`src/rtl/mips_pkg.sv`:
```
// Shared definitions for the MIPS execute-stage helpers: the divider FSM
// state encoding and the default operand width with its iteration counter width.
package mips_pkg;

  localparam int DIV_LEN   = 32;
  localparam int DIV_CNT_W = $clog2(DIV_LEN + 1);

  typedef enum logic [1:0] {
    ST_IDLE = 2'd0,
    ST_RUN  = 2'd1,
    ST_FIX  = 2'd2
  } div_state_t;

endpackage

```
`src/rtl/div_step.sv`:
```
// One restoring-division iteration: shift the next dividend bit into the
// partial remainder, then trial-subtract the divisor with a single LEN+1-bit
// subtractor whose MSB is the borrow.
module div_step #(
  parameter int LEN = 32
) (
  input  logic [LEN-1:0] rem,
  input  logic           dvd_msb,
  input  logic [LEN-1:0] dvs,
  output logic [LEN-1:0] rem_next,
  output logic           q_bit
);

  logic [LEN-1:0] shifted;
  logic [LEN:0]   diff;

  // The shifted-out top remainder bit is always zero here, since the partial
  // remainder after j iterations is below 2^j; borrow clear means rem >= dvs.
  always_comb begin
    shifted  = {rem[LEN-2:0], dvd_msb};
    diff     = {1'b0, shifted} - {1'b0, dvs};
    q_bit    = ~diff[LEN];
    rem_next = diff[LEN] ? shifted : diff[LEN-1:0];
  end

endmodule

```
`src/rtl/div_unit.sv`:
```
// Multi-cycle DIV/DIVU unit for the EX stage. Operands are converted to
// magnitudes on acceptance, one quotient bit is resolved per clock, and the
// signs are reapplied in a final fix-up cycle that also registers the results.
module div_unit
  import mips_pkg::*;
#(
  parameter int LEN = DIV_LEN
) (
  input  logic           i_clk,
  input  logic           i_reset,
  input  logic           i_start,
  input  logic           i_signed,
  input  logic [LEN-1:0] i_dividend,
  input  logic [LEN-1:0] i_divisor,
  output logic [LEN-1:0] o_quotient,
  output logic [LEN-1:0] o_remainder,
  output logic           o_busy,
  output logic           o_done,
  output logic           o_div_by_zero
);

  localparam int CNT_W = $clog2(LEN + 1);

  div_state_t     state;
  logic [CNT_W-1:0] count;
  logic [LEN-1:0] rem;
  logic [LEN-1:0] dvd;
  logic [LEN-1:0] dvs;
  logic           neg_q;
  logic           neg_r;
  logic           zero_div;
  logic [LEN-1:0] quotient;
  logic [LEN-1:0] remainder;
  logic           busy;
  logic           done;
  logic           div_by_zero;

  logic [LEN-1:0] dividend_abs;
  logic [LEN-1:0] divisor_abs;
  logic [LEN-1:0] rem_next;
  logic           q_bit;

  // Magnitudes of the incoming operands; only negated in signed mode.
  always_comb begin
    dividend_abs = (i_signed && i_dividend[LEN-1]) ? -i_dividend : i_dividend;
    divisor_abs  = (i_signed && i_divisor[LEN-1])  ? -i_divisor  : i_divisor;
  end

  div_step #(
    .LEN(LEN)
  ) u_step (
    .rem      (rem),
    .dvd_msb  (dvd[LEN-1]),
    .dvs      (dvs),
    .rem_next (rem_next),
    .q_bit    (q_bit)
  );

  // Divider FSM: accept in IDLE, iterate LEN times in RUN, then sign-correct
  // and publish in FIX. The dividend register doubles as the quotient
  // accumulator, and on divide-by-zero it keeps the raw dividend for HI.
  always_ff @(posedge i_clk or posedge i_reset) begin
    if (i_reset) begin
      state       <= ST_IDLE;
      count       <= '0;
      rem         <= '0;
      dvd         <= '0;
      dvs         <= '0;
      neg_q       <= 1'b0;
      neg_r       <= 1'b0;
      zero_div    <= 1'b0;
      quotient    <= '0;
      remainder   <= '0;
      busy        <= 1'b0;
      done        <= 1'b0;
      div_by_zero <= 1'b0;
    end else begin
      done <= 1'b0;
      case (state)
        ST_IDLE: begin
          if (i_start) begin
            neg_q    <= i_signed & (i_dividend[LEN-1] ^ i_divisor[LEN-1]);
            neg_r    <= i_signed & i_dividend[LEN-1];
            zero_div <= (i_divisor == '0);
            dvd      <= (i_divisor == '0) ? i_dividend : dividend_abs;
            dvs      <= divisor_abs;
            rem      <= '0;
            count    <= '0;
            busy     <= 1'b1;
            state    <= (i_divisor == '0) ? ST_FIX : ST_RUN;
          end
        end
        ST_RUN: begin
          rem   <= rem_next;
          dvd   <= {dvd[LEN-2:0], q_bit};
          count <= count + CNT_W'(1);
          if (count == CNT_W'(LEN - 1)) begin
            state <= ST_FIX;
          end
        end
        ST_FIX: begin
          if (zero_div) begin
            quotient  <= '1;
            remainder <= dvd;
          end else begin
            quotient  <= neg_q ? -dvd : dvd;
            remainder <= neg_r ? -rem : rem;
          end
          div_by_zero <= zero_div;
          done        <= 1'b1;
          busy        <= 1'b0;
          state       <= ST_IDLE;
        end
        default: begin
          state <= ST_IDLE;
          busy  <= 1'b0;
        end
      endcase
    end
  end

  assign o_quotient    = quotient;
  assign o_remainder   = remainder;
  assign o_busy        = busy;
  assign o_done        = done;
  assign o_div_by_zero = div_by_zero;

endmodule

```
`config.mk`:
```
export PLATFORM = ihp-sg13g2
export DESIGN_NAME = div_unit
export DESIGN_NICKNAME = d
export VERILOG_FILES = /design/src/rtl/mips_pkg.sv /design/src/rtl/div_step.sv /design/src/rtl/div_unit.sv
export SDC_FILE = /design/constraint.sdc
export NUM_CORES = 1
export LEC_CHECK = 0
export BUFFER_PORTS_ARGS = -buffer_cell sg13g2_buf_2
export CAP_MARGIN = 0
export CELL_PAD_IN_SITES_DETAIL_PLACEMENT = 0
export CELL_PAD_IN_SITES_GLOBAL_PLACEMENT = 1
export CORE_MARGIN = 20
export CORE_UTILIZATION = 43
export CTS_CLUSTER_SIZE = 7
export DETAILED_ROUTE_END_ITERATION = 10
export HOLD_SLACK_MARGIN = 0.15
export PLACE_DENSITY = 0.87
export SYNTH_ARGS = -nofsm -noshare
export SYNTH_HDL_FRONTEND = slang
export SYNTH_HIERARCHICAL = 1
export SYNTH_SLANG_ARGS = --single-unit
```
`constraint.sdc`:
```
create_clock -name i_clk -period 3.61 [get_ports i_clk]
set_input_delay 0.361 -clock i_clk [delete_from_list [all_inputs] [get_ports i_clk]]
set_output_delay 0.361 -clock i_clk [all_outputs]
set_load 0.05 [all_outputs]
```
# [After elaboration in Yosys (flattened, before gate mapping)]
# Index checks and enable logic that the tools add are counted.
[word_totals] regBits=174 out_inout_bits=67 word_cells=59
[op_classes] reduce_logical=9 mux=21 eq_ne=5 bitwise=5 add_sub_neg=6
[op_table] operator="two-way mux 32 bit" count=10
[op_table] operator="negator 32 bit" count=4
[op_table] operator="one-hot mux 32 bit (2 select lines)" count=2
[op_table] operator="subtractor 32 x 32 -> 33 bit" count=1
[op_table] operator="zero test 32 bit" count=1
[op_table] operator="one-hot mux 6 bit (2 select lines)" count=1
[op_table] operator="AND reduction 2 bit" count=4
[op_table] operator="adder 6 x 1 -> 6 bit, second input constant" count=1
[op_table] operator="== test 6 x 5 -> 1 bit, second input constant" count=1
[op_table] operator="two-way mux 2 bit" count=3
[op_table] operator="two-way mux 6 bit" count=1
[op_table] operator="!= test 2 bit, second input constant" count=2
[op_table] operator="one-hot mux 2 bit (2 select lines)" count=1
[op_table] operator="AND 1 bit" count=2
[op_table] operator="== test 2 x 1 -> 1 bit, second input constant" count=1
[op_table] operator="== test 2 bit, second input constant" count=1
[op_table] operator="logical AND 1 bit" count=2
[op_table] operator="zero test 2 bit" count=1
[op_table] operator="two-way mux 1 bit" count=2
[op_table] operator="NOT 1 bit" count=2
[op_table] operator="one-hot mux 1 bit (2 select lines)" count=1
[op_table] operator="nonzero test 2 bit" count=1
[op_table] operator="XOR 1 bit" count=1

# [Logic depth before layout (Yosys ltp)]
# Gate-level depths: netlist of the first run.
[depth] word_depth=5 ltp_mapped=16 mapped_depth_nobuf=14

# [By module]
# Netlist of the first run, hierarchy kept.
[modules_own_cells] mod="div_unit" seq_area_each_um2=8524.1 instances=1 cells_per_inst=1155 area_per_inst_um2=17971.9
[modules_own_cells] mod="div_step" seq_area_each_um2=0.0 instances=1 cells_per_inst=384 area_per_inst_um2=3837.4

# [Worst setup path after synthesis of the first run]
# OpenSTA, ideal clock, no wires.
[synth_path] path_kind="register to register" start="reg rem[4]" end="reg rem[13]" period_less_slack_ns=1.938 setup_time_ns=0.117 path_slack_ns=1.672 t_required_ns=3.493 n_path_buf=2 stages_incl_launch_ff=16 arrival_time_ns=1.822 cell_sequence="dfrbpq_1 buf_2 nor2b_1 nor4_2 and2_1 a221oi_1 a221oi_1 o21ai_1 o21ai_1 buf_4 a21oi_2 or3_1 a21oi_1 xnor2_1 a22oi_1 inv_1"
[synth_between] elab_chain_len=3
[synth_lines] element="from (decl)" line_no="div_unit.sv:26" rtl="logic [LEN-1:0] rem;"
[synth_lines] element="from (signal assigned)" line_no="div_unit.sv:94" rtl="rem <= rem_next;"
[synth_lines] element="subtractor 32 x 32 -> 33 bit" line_no="div_step.sv:21" rtl="diff = {1'b0, shifted} - {1'b0, dvs};"
[synth_lines] element="two-way mux 32 bit" line_no="div_step.sv:23" rtl="rem_next = diff[LEN] ? shifted : diff[LEN-1:0];"
[synth_lines] element="named net rem_next[13]" line_no="div_unit.sv:40" rtl="logic [LEN-1:0] rem_next;"
[synth_lines] element="one-hot mux 32 bit (2 select lines)" line_no="div_unit.sv:79" rtl="case (state)"
# The timed path passes the listed nets, and every way through them passes these cells.
# A chain may end at the register's enable or synchronous reset.

# [Worst setup path after layout of the first run]
[layout_path] start="reg dvd[31]" end="reg rem[20]"
[layout_between] elab_chain_len=3
[layout_lines] element="from (decl)" line_no="div_unit.sv:27" rtl="logic [LEN-1:0] dvd;"
[layout_lines] element="from (signal assigned)" line_no="div_unit.sv:85" rtl="dvd <= (i_divisor == '0) ? i_dividend : dividend_abs;"
[layout_lines] element="from (signal assigned)" line_no="div_unit.sv:95" rtl="dvd <= {dvd[LEN-2:0], q_bit};"
[layout_lines] element="subtractor 32 x 32 -> 33 bit" line_no="div_step.sv:21"
[layout_lines] element="two-way mux 32 bit" line_no="div_step.sv:23"
[layout_lines] element="named net rem_next[20]" line_no="div_unit.sv:40"
[layout_lines] element="one-hot mux 32 bit (2 select lines)" line_no="div_unit.sv:79"
# The timed path passes the listed nets, and every way through them passes these cells.

==> impl_metrics.ini, run 1 <==
[sta]
finalHoldViolations = 0
timing.final.setup_violations = 0
drv_slew = 0
setup_repair_after_global_routing_missed_its_margin = no
max_freq_ghz = 0.410
transition_time_of_the_tightest_slew_check_pin_ns = 0.616
layout_min_cycle_time_ns = 2.44
worst_hold_slack_ns = 0.200
finalClockSkew_ns = 0.00723
fin_crit_sh_pct = 67.5
tns_ns = 0
fanout_violations = 1
relative_slew_slack_pct = 75.5

[detailed_routing]
drcViolationCount = 0
dr_wl_metal4_mm = 2.30
drt_pre_antenna_iters = 5
vias = 11500
wl_metal2_mm = 25.8
finalWirelength_mm = 49.5
routed_wire_length_per_instance_um = 28.3
initialDrtViolationCount = 684
antenna_left = 0
drt-vias-per-instance = 6.57
total_length_of_routed_metal3_wires_mm = 21.4

[synthesis]
yosys.area.top_type_share_pct = 39.1
syn_inst = 1539
netlist_area_before_placement_um2 = 21800
synth-seq-area-share_pct = 39.1
per_instance_average_area_after_synthesis_um2 = 14.2
yosys.area.top_type = dfrbpq_1
synth_common_cells = o21ai_1 (194), dfrbpq_1 (174), nand2_1 (126)
cell_types_with_the_largest_area_share_after_synthesis = dfrbpq_1 (39%), o21ai_1 (8.1%), xnor2_1 (5.9%), xor2_1 (5.7%), a22oi_1 (4.6%)
synth-seq-cells = 174
most_common_cell_in_the_netlist = o21ai_1
synth_nets = 1607
synthFlopType = dfrbpq_1
ys.warnings.count = 4
synth.lib_cells_used.distinct = 35

[grt]
grt_first_pass_wirelength_mm = 76.1
gr-total-overflow = 0
antenna_found_initial = 0
largest_net_degree_at_the_start_of_global_routing = 17
grt_use_total_pct = 9.20
first_global_vias = 11300

[die]
floorplan.io_pins = 135
n_tap_cell = 0
core.rowCount = 58
die_x_um = 265
floorplan.initialDensity_pct = 44.3
floorplan.core_area_um2 = 49300
die-height_um = 265
die-area_um2 = 70300

[cts]
postCtsResizedCells = 0
clockRootBuffer = buf_8
cts_setup_buffers = 0
clk_latency_ns = 0.37
cts_hold_buf = 0
clockBufferDepth = 3
cts_buffers = 49
cts_tree = done
number_of_sinks_handled_by_clock_tree_synthesis = 174
cts_max_level = 5
clkSlewWorstSetupHoldPaths_ns = 0.03

[critical_path]
crit_fanout = 8
cp_data_required_time_ns = 3.86
setup.worst_path.start_class = register
largest_delay_contributor_family_on_the_critical_path = compound AO/OA/AOI/OAI gates
slowest_delay_ns = 0.27
path_buf_inv = 2
end_kind = register
worstPathArrival_ns = 2.69
timing.critical_path.slowest_stage_cell = a221oi_1
timing.reg2reg.setup_slack_ns = 1.17
critical_path_class = register to register
path_cells = nand2b_2, a221oi_1, o21ai_1, nand4_1, nand2_2, a221oi_1, o21ai_1, a22oi_1, or2_1, buf_1, nor2_1, xor2_1, a22oi_1, inv_1

[place]
placement.io_buffers = 134
globalplace.congestion = 0.496
place_hpwl_mm = 39.6

[run]
max_cap_violations = 0

[layout]
drive_above_1_share_pct = 11.4
nets = 1805
nFillCells = 2893
antenna_cells = 0
flow.area_growth_from_synthesis_pct = 12.6

[outcome]
outcome = finished with violations
failed_checks = max-fanout violations

[pwr]
p_per_area_nw_per_um2 = 390
power_leakage_nw = 1670
max-vdd-ir-drop_uv = 11900

[worst_hold_path]
hp-class = input pin to register
cell usage in the layout, fill, tap and decap left out, drive strengths merged:
master  Yosys  routed
a21o       21      21
a21oi      92      92
a221oi     38      38
a22oi      92      92
and2       15      15
and3        9       9
and4        1       1
buf       128     324
dfrbpq    174     174
inv       126     140
mux2        8       8
nand2     129     129
nand2b     34      34
nand3      39      39
nand3b     10      10
nand4      17      17
nor2      104     104
nor2b      26      26
nor3       29      29
nor4       21      21
o21ai     194     194
or2        27      27
or3        18      18
or4        13      13
xnor2      89      89
xor2       85      85
per-stage QoR:
step                      cells  area [um2]  total power, mW  utilization [%]  setup WS (ns)
after floorplan            1539       21800             6.77                -         0.0845
after global placement     1686       23000             7.47             46.7           1.24
after detailed placement   1686       23000             7.55             46.7           1.18
after CTS                  1749       24600             9.54             49.9           1.18
after global routing       1749       24600             10.2             49.9          0.877
final                      1749       24600             9.57             49.9           1.17
final timing paths:
kind | startpoint | to | cells past startpoint
worst min register to register | state[1] | state[1] | 1
worst min-delay path | i_dividend[16] | dvd[16] | 3
min in group asynchronous | i_reset | o_done | 2
worst max-delay path | dvd[31] | rem[20] | 14
max in group asynchronous | i_reset | dvs[2] | 6
worst max register to register | dvd[31] | rem[20] | 14
where the power goes:
group          switching (mW)  internal (mW)
combinational            2.01           1.54
sequential              0.607           3.44
clock                   0.645           1.33
total                    3.26           6.30
worst min-delay path, delay by kind of cell:
family                 cells  cell delay [ns]
AND/OR/NAND/NOR            2             0.10
buffers and inverters      1             0.08
cell type report:
cell class | count | area, um2 | share of cell area, %
Clock inverter | 14 | 76.2 | 0.310
Timing Repair Buffer | 275 | 2240 | 9.12
Clock buffer | 49 | 1500 | 6.13
Inverter | 126 | 691 | 2.82
Sequential cell | 174 | 8520 | 34.7
Multi-Input combinational cell | 1111 | 11500 | 46.9
state kept, by name, summed over array words and instances, names as in the netlist:
name / count
zero_div: 1
dvs: 32
o_busy: 1
neg_q: 1
rem: 32
o_done: 1
o_quotient: 32
dvd: 32
o_div_by_zero: 1
o_remainder: 32
state: 2
count: 6
neg_r: 1
cell families (layout without fill, tap and decap cells):
kind of cell | after synthesis | count (layout) | share of synthesized area, %
AOI/OAI and AO/OA | 437 | 437 | 20.3
xor gates and xnor gates | 174 | 174 | 11.6
buffers and inverters | 254 | 464 | 8.10
DFF | 174 | 174 | 39.1
and+or+nand+nor | 492 | 492 | 20.2
muxes | 8 | 8 | 0.666
per-layer routing:
layer,vias to the layer above,share of wire [%],track usage (%)
Metal2,5323,52,23.4
Metal3,354,43,14.2
Metal5,-,0.024,0
Metal1,5814,-,-
Metal4,4,4.6,0.210
(Power assumes the default switching activity.)
==> run 2: changes to the inputs <==
--- a/config.mk
+++ b/config.mk
@@ -5,16 +5,17 @@
 export SDC_FILE = /design/constraint.sdc
 export NUM_CORES = 1
 export LEC_CHECK = 0
+export ABC_AREA = 1
 export BUFFER_PORTS_ARGS = -buffer_cell sg13g2_buf_2
 export CAP_MARGIN = 0
 export CELL_PAD_IN_SITES_DETAIL_PLACEMENT = 0
 export CELL_PAD_IN_SITES_GLOBAL_PLACEMENT = 1
 export CORE_MARGIN = 20
-export CORE_UTILIZATION = 43
+export CORE_UTILIZATION = 46
 export CTS_CLUSTER_SIZE = 7
 export DETAILED_ROUTE_END_ITERATION = 10
 export HOLD_SLACK_MARGIN = 0.15
-export PLACE_DENSITY = 0.87
+export PLACE_DENSITY = 0.9
 export SYNTH_ARGS = -nofsm -noshare
 export SYNTH_HDL_FRONTEND = slang
 export SYNTH_HIERARCHICAL = 1
==> constraint.sdc (replaced) <==
create_clock -name i_clk -period 2.5 [get_ports i_clk]
set_input_delay 0.25 -clock i_clk [delete_from_list [all_inputs] [get_ports i_clk]]
set_output_delay 0.25 -clock i_clk [all_outputs]
set_load 0.05 [all_outputs]
==> run 2 against run 1 <==
Utilization up 9.7 points. Fmax down 14%. Synthesized area down 3.3%. Global-route usage up 0.93 points. Sequential share of layout area down 2.4 points. The flow finishes with violations (max-fanout violations, negative setup slack). Hold slack worse by 0.027 ns. First-iteration DRC count down 12%. Critical path depth up 25. Largest power group unchanged. Setup slack worse by 1.5 ns. Die area down 8.2%.
==> impl_metrics.ini, run 2 <==
[outcome]
outcome = finished with violations
failed_checks = max-fanout violations, negative setup slack

[critical_path]
end_kind = register
cp_data_required_time_ns = 2.75
timing.critical_path.slowest_stage_cell = dfrbpq_2
startpoint = rem[0]
slowest_delay_ns = 0.20
cell_count_of_the_worst_reg_to_reg_path = 39
cpMostUsedCell = nand2_2
crit_fanout = 8
setup.worst_path.start_class = register
worstPathArrival_ns = 3.10
r2r_start = rem[0]
critical_path_class = register to register

[detailed_routing]
finalWirelength_mm = 49.7
initialDrtViolationCount = 599
vias = 12000
dr_wl_metal4_mm = 2.48
drt-vias-per-instance = 5.79
antenna_left = 0
drcViolationCount = 0
drt_pre_antenna_iters = 5
highest_layer = Metal5
total_length_of_routed_metal3_wires_mm = 22.8
wl_metal2_mm = 24.3
routed_wire_length_per_instance_um = 24.0

[sta]
relative_slew_slack_pct = 85.2
fin_crit_sh_pct = 114
fanout_violations = 1
drv_slew = 0
finalClockSkew_ns = 0.00852
finalWorstSetupSlack_ns = -0.350
finalHoldViolations = 0
timing.final.setup_violations = 33
max_freq_ghz = 0.351
layout_min_cycle_time_ns = 2.85
setup_repair_after_global_routing_missed_its_margin = yes
transition_time_of_the_tightest_slew_check_pin_ns = 0.370

[worst_hold_path]
hold_path.startpoint = i_signed
hp-class = input pin to register
worstHoldPathCells = 3

[synthesis]
synth_nets = 1672
syn_inst = 1604
synthFlopType = dfrbpq_1
per_instance_average_area_after_synthesis_um2 = 13.1
synth-seq-cells = 174
synth-seq-area-share_pct = 40.4
most_common_cell_in_the_netlist = nand2_1
yosys.area.top_type = dfrbpq_1
cell_types_with_the_largest_area_share_after_synthesis = dfrbpq_1 (40%), nand2_1 (9.5%), o21ai_1 (7.8%), xnor2_1 (7.4%), nor2_1 (6.0%)
netlist_area_before_placement_um2 = 21100
ys.warnings.count = 4
yosys.area.top_type_share_pct = 40.4
synth.lib_cells_used.distinct = 31
synth_common_cells = nand2_1 (276), inv_1 (204), o21ai_1 (181)

[die]
floorplan.core_area_um2 = 44400
die-area_um2 = 64600
n_tap_cell = 0
die-height_um = 254
die_x_um = 254
floorplan.io_pins = 135
floorplan.initialDensity_pct = 47.5
core.rowCount = 55

[grt]
antenna_found_initial = 0
grt_use_total_pct = 10.1
first_global_vias = 12100
gr-total-overflow = 0
largest_net_degree_at_the_start_of_global_routing = 17
grt_first_pass_wirelength_mm = 78.1

[place]
dp_cells = 1831
globalplace.congestion = 0.531
place_hpwl_mm = 36.7
preCtsSetupSlack_ns = -0.199
placement.io_buffers = 134

[cts]
clk_latency_ns = 0.38
cts_max_level = 5
clockBufferDepth = 3
clockRootBuffer = buf_8
clkSlewWorstSetupHoldPaths_ns = 0.03
number_of_sinks_handled_by_clock_tree_synthesis = 174
cts_tree = done
cts_buffers = 49

[pwr]
overall_power_mw = 6.79
max-vdd-ir-drop_uv = 8140
power_leakage_nw = 1300
p_per_area_nw_per_um2 = 257

[layout]
mostFrequentLayoutCells = buf_1 (265), nand2_1 (259), inv_1 (217)
fin_util_pct = 59.5
drive_above_1_share_pct = 15.8
mostFrequentLayoutCell = buf_1
flow.area_growth_from_synthesis_pct = 25.3
finalNonFillerCells = 2068
nets = 2124
antenna_cells = 0

[run]
max_cap_violations = 0
run 2: cell types whose count changed after synthesis, sizes merged, moves of 19 or more:
| cell | change |
|---|---|
| nand2 | +200 |
| inv | +81 |
| nor2 | +77 |
| xor2 | -67 |
| a22oi | -58 |
| buf | -53 |
| a21oi | +45 |
| a221oi | -36 |
| or2 | -26 |
| nand3 | +24 |
| nor4 | -20 |
| a21o | -19 |
run 2: critical path, delay by kind of cell (launching register included):
kind / cells / cell delay (ns)
AO/OA/AOI/OAI: 3 / 0.12
buffers and inverters: 6 / 0.44
flip-flops: 1 / 0.20
AND/OR/NAND/NOR: 30 / 1.95
run 2: metal layers:
metal / vias up / track usage (%)
Metal2: 5441 / 23.6
Metal3: 345 / 16.7
Metal1: 6192 / -
Metal4: 4 / 0.963
Metal5: - / 0
run 2: worst paths after layout:
kind,end,slack [ns]
max,rem[24],-0.35
min,neg_r,0.17
max reg2reg,rem[24],-0.35
min reg2reg,o_remainder[6],0.29
max in group asynchronous,dvd[2],1.56
min in group asynchronous,dvs[30],0.19
run 2: area by class of cell:
class / count / area [um2]
Sequential cell: 174 / 8530
Clock buffer: 49 / 1500
Timing Repair Buffer: 476 / 4480
Fill cell: 2389 / 18000
Inverter: 207 / 1140
Multi-Input combinational cell: 1148 / 10700
Clock inverter: 14 / 76.2
run 2: what timing repair did:
action | CTS | global route
cloned | 0 | 0
endpoints found under the hold margin | 41 | 0
pin swaps | 1 | 26
setup buffers | 138 | 23
endpoints found under the setup margin | 29 | 51
gates resized for setup | 13 | 49
hold buffers | 42 | 0
run 2: metrics by stage:
step / setup TNS [ns] / cell area (um2) / hold slack (ns)
4_1_cts: 0 / 26200 / 0.150
2_1_floorplan: 0 / 21100 / 0.265
3_3_place_gp: -0.169 / 22800 / 0.274
6_report: -10.48 / 26400 / 0.173
5_1_grt: -16.73 / 26400 / 0.160
3_5_place_dp: -1.92 / 22800 / 0.279
run 2: cell families (layout without fill, tap and decap cells):
| kind of cell | count (synthesis) | count (layout) | synth area share, % |
|---|---|---|---|
| flip-flops | 174 | 174 | 40.4 |
| AO/OA/AOI/OAI | 356 | 356 | 15.7 |
| buffers and inverters | 282 | 746 | 9.34 |
| XOR/XNOR | 125 | 125 | 8.60 |
| AND/OR/NAND/NOR | 667 | 667 | 25.9 |
run 2: power breakdown:
part | switching, mW | internal (mW)
Sequential | 0 | 3.68
Combinational | 0.131 | 0.116
Clock | 0.949 | 1.92
==> run 3: changes to the inputs <==
--- a/config.mk
+++ b/config.mk
@@ -15,7 +15,7 @@
 export CTS_CLUSTER_SIZE = 7
 export DETAILED_ROUTE_END_ITERATION = 10
 export HOLD_SLACK_MARGIN = 0.15
-export PLACE_DENSITY = 0.9
+export PLACE_DENSITY = 0.85
 export SYNTH_ARGS = -nofsm -noshare
 export SYNTH_HDL_FRONTEND = slang
 export SYNTH_HIERARCHICAL = 1
==> run 3 against run 2 <==
The run still ends with max-fanout violations, negative setup slack unresolved. Hold slack improved by 0.0045 ns. Sequential share of layout area down 0.71 points. Register-to-register slack worse by 0.09 ns. Combinational power decreased by 2%. Utilization up 1.3 points. Clock skew up 0.00077 ns. Die area stayed put. Fmax shrank 2.9%. Highest routed layer unchanged.
==> impl_metrics.ini, run 3 (synthesis results as in run 2) <==
[outcome]
outcome = finished with violations
failed_checks = max-fanout violations, negative setup slack

[worst_hold_path]
worstHoldPathCells = 4
min_delay_worst_endpoint = dvs[20]
hp-class = input pin to register
hold_path.startpoint = i_divisor[20]

[cts]
clk_latency_ns = 0.38
clockBufferDepth = 3
cts_buffers = 49
number_of_sinks_handled_by_clock_tree_synthesis = 174
cts_max_level = 5
cts_tree = done
clockRootBuffer = buf_8
clkSlewWorstSetupHoldPaths_ns = 0.03

[critical_path]
rr_endpoint = rem[19]
end_kind = register
r2r_start = rem[1]
critical_path_class = register to register
cpMostUsedCell = nand2_2
timing.reg2reg.setup_slack_ns = -0.44
timing.critical_path.slowest_stage_cell = dfrbpq_2
crit_fanout = 8
cell_count_of_the_worst_reg_to_reg_path = 38
cp_data_required_time_ns = 2.74
worstPathArrival_ns = 3.17
slowest_delay_ns = 0.21
setup.worst_path.start_class = register

[sta]
fin_crit_sh_pct = 117
finalHoldViolations = 0
timing.final.setup_violations = 33
transition_time_of_the_tightest_slew_check_pin_ns = 0.380
setup_repair_after_global_routing_missed_its_margin = yes
layout_min_cycle_time_ns = 2.94
tns_ns = -12.42
finalClockSkew_ns = 0.00928
relative_slew_slack_pct = 84.8
drv_slew = 0
finalWorstSetupSlack_ns = -0.435
max_freq_ghz = 0.341
fanout_violations = 1

[detailed_routing]
drt_pre_antenna_iters = 5
initialDrtViolationCount = 675
drt-vias-per-instance = 5.72
antenna_left = 0
drcViolationCount = 0
finalWirelength_mm = 51.1
routed_wire_length_per_instance_um = 23.9
vias = 12200

[die]
die-area_um2 = 64600
die_x_um = 254
core.rowCount = 55
floorplan.initialDensity_pct = 47.5
n_tap_cell = 0
floorplan.core_area_um2 = 44400
floorplan.io_pins = 135
die-height_um = 254

[pwr]
max-vdd-ir-drop_uv = 6610
p_per_area_nw_per_um2 = 252
power_leakage_nw = 1250

[layout]
antenna_cells = 0
nets = 2199
flow.area_growth_from_synthesis_pct = 28.1
mostFrequentLayoutCell = buf_1
mostFrequentLayoutCells = buf_1 (355), nand2_1 (236), inv_1 (216)
drive_above_1_share_pct = 15.7
nFillCells = 2431

[grt]
largest_net_degree_at_the_start_of_global_routing = 17
gr-total-overflow = 0
antenna_found_initial = 0
first_global_vias = 12500
grt_first_pass_wirelength_mm = 80.2
grt_use_total_pct = 10.4

[place]
place_hpwl_mm = 36.4
preCtsSetupSlack_ns = -0.272
placement.io_buffers = 134
globalplace.congestion = 0.529

[run]
max_cap_violations = 0
## run 3: cell types whose count changed in the layout (fill, tap and decap cells not counted), sizes merged
cell and delta:
buf +80, dlygate4sd3 -5
## run 3: critical path, delay by kind of cell (launching register included)
kind | cells | cell delay [ns]
and+or+nand+nor | 29 | 1.98
buffers and inverters | 7 | 0.48
DFF | 1 | 0.21
AOI/OAI and AO/OA | 2 | 0.12
## run 3: power breakdown
part | internal (mW) | switching (mW)
clock network | 1.92 | 0.969
logic | 0.112 | 0.129
registers | 3.68 | 0
total | 5.71 | 1.10
## run 3: layout make-up
| class | instances | area [um2] | share of cell area, % |
|---|---|---|---|
| Timing Repair Buffer | 551 | 5000 | 18.5 |
| Clock buffer | 49 | 1500 | 5.57 |
| Inverter | 207 | 1140 | 4.23 |
| Sequential cell | 174 | 8530 | 31.6 |
| Multi-Input combinational cell | 1148 | 10800 | 39.8 |
| Clock inverter | 14 | 76.2 | 0.282 |
## run 3: how the worst max path moves through the flow
stage | from | endpoint | slack (ns) | depth (start not counted)
floorplan | rem[0] | rem[16] | 0.16 | 36
global placement | i_dividend[0] | dvd[31] | -0.06 | 15
detailed placement | dvd[31] | rem[19] | -0.27 | 37
CTS | dvd[31] | rem[4] | -0.06 | 37
global route | rem[1] | rem[16] | -0.63 | 38
finish | rem[1] | rem[19] | -0.44 | 38
## run 3: through the flow
stage                     power [mW]  utilization, %  cell area, um2  hold WS [ns]  instances
after CTS                       6.80            60.3           26800         0.153       2138
final                           6.81            60.8           27000         0.178       2143
after floorplan                 3.83               -           21100         0.265       1604
after detailed placement        3.92            51.8           23000         0.284       1843
after global routing            6.96            60.8           27000         0.171       2143
after global placement          3.91            51.8           23000         0.275       1842
## run 3: metal layers
layer   track usage (%)  up-vias  share of wire (%)  routed length (um)
Metal4             1.17        2                5.6                2880
Metal3             17.0      382                 45               23200
Metal5                0        -             0.0078                   4
Metal1                -     6343                  -                   -
Metal2             24.3     5521                 49               25100
## run 3: timing repair
item / 4_1_cts / 5_1_grt
cloned: 0 / 0
setup buffers: 198 / 23
endpoints found under the setup margin: 33 / 48
gates resized for setup: 36 / 38
hold endpoints to repair: 36 / 0
pin swaps: 6 / 20
hold buffers: 37 / 0
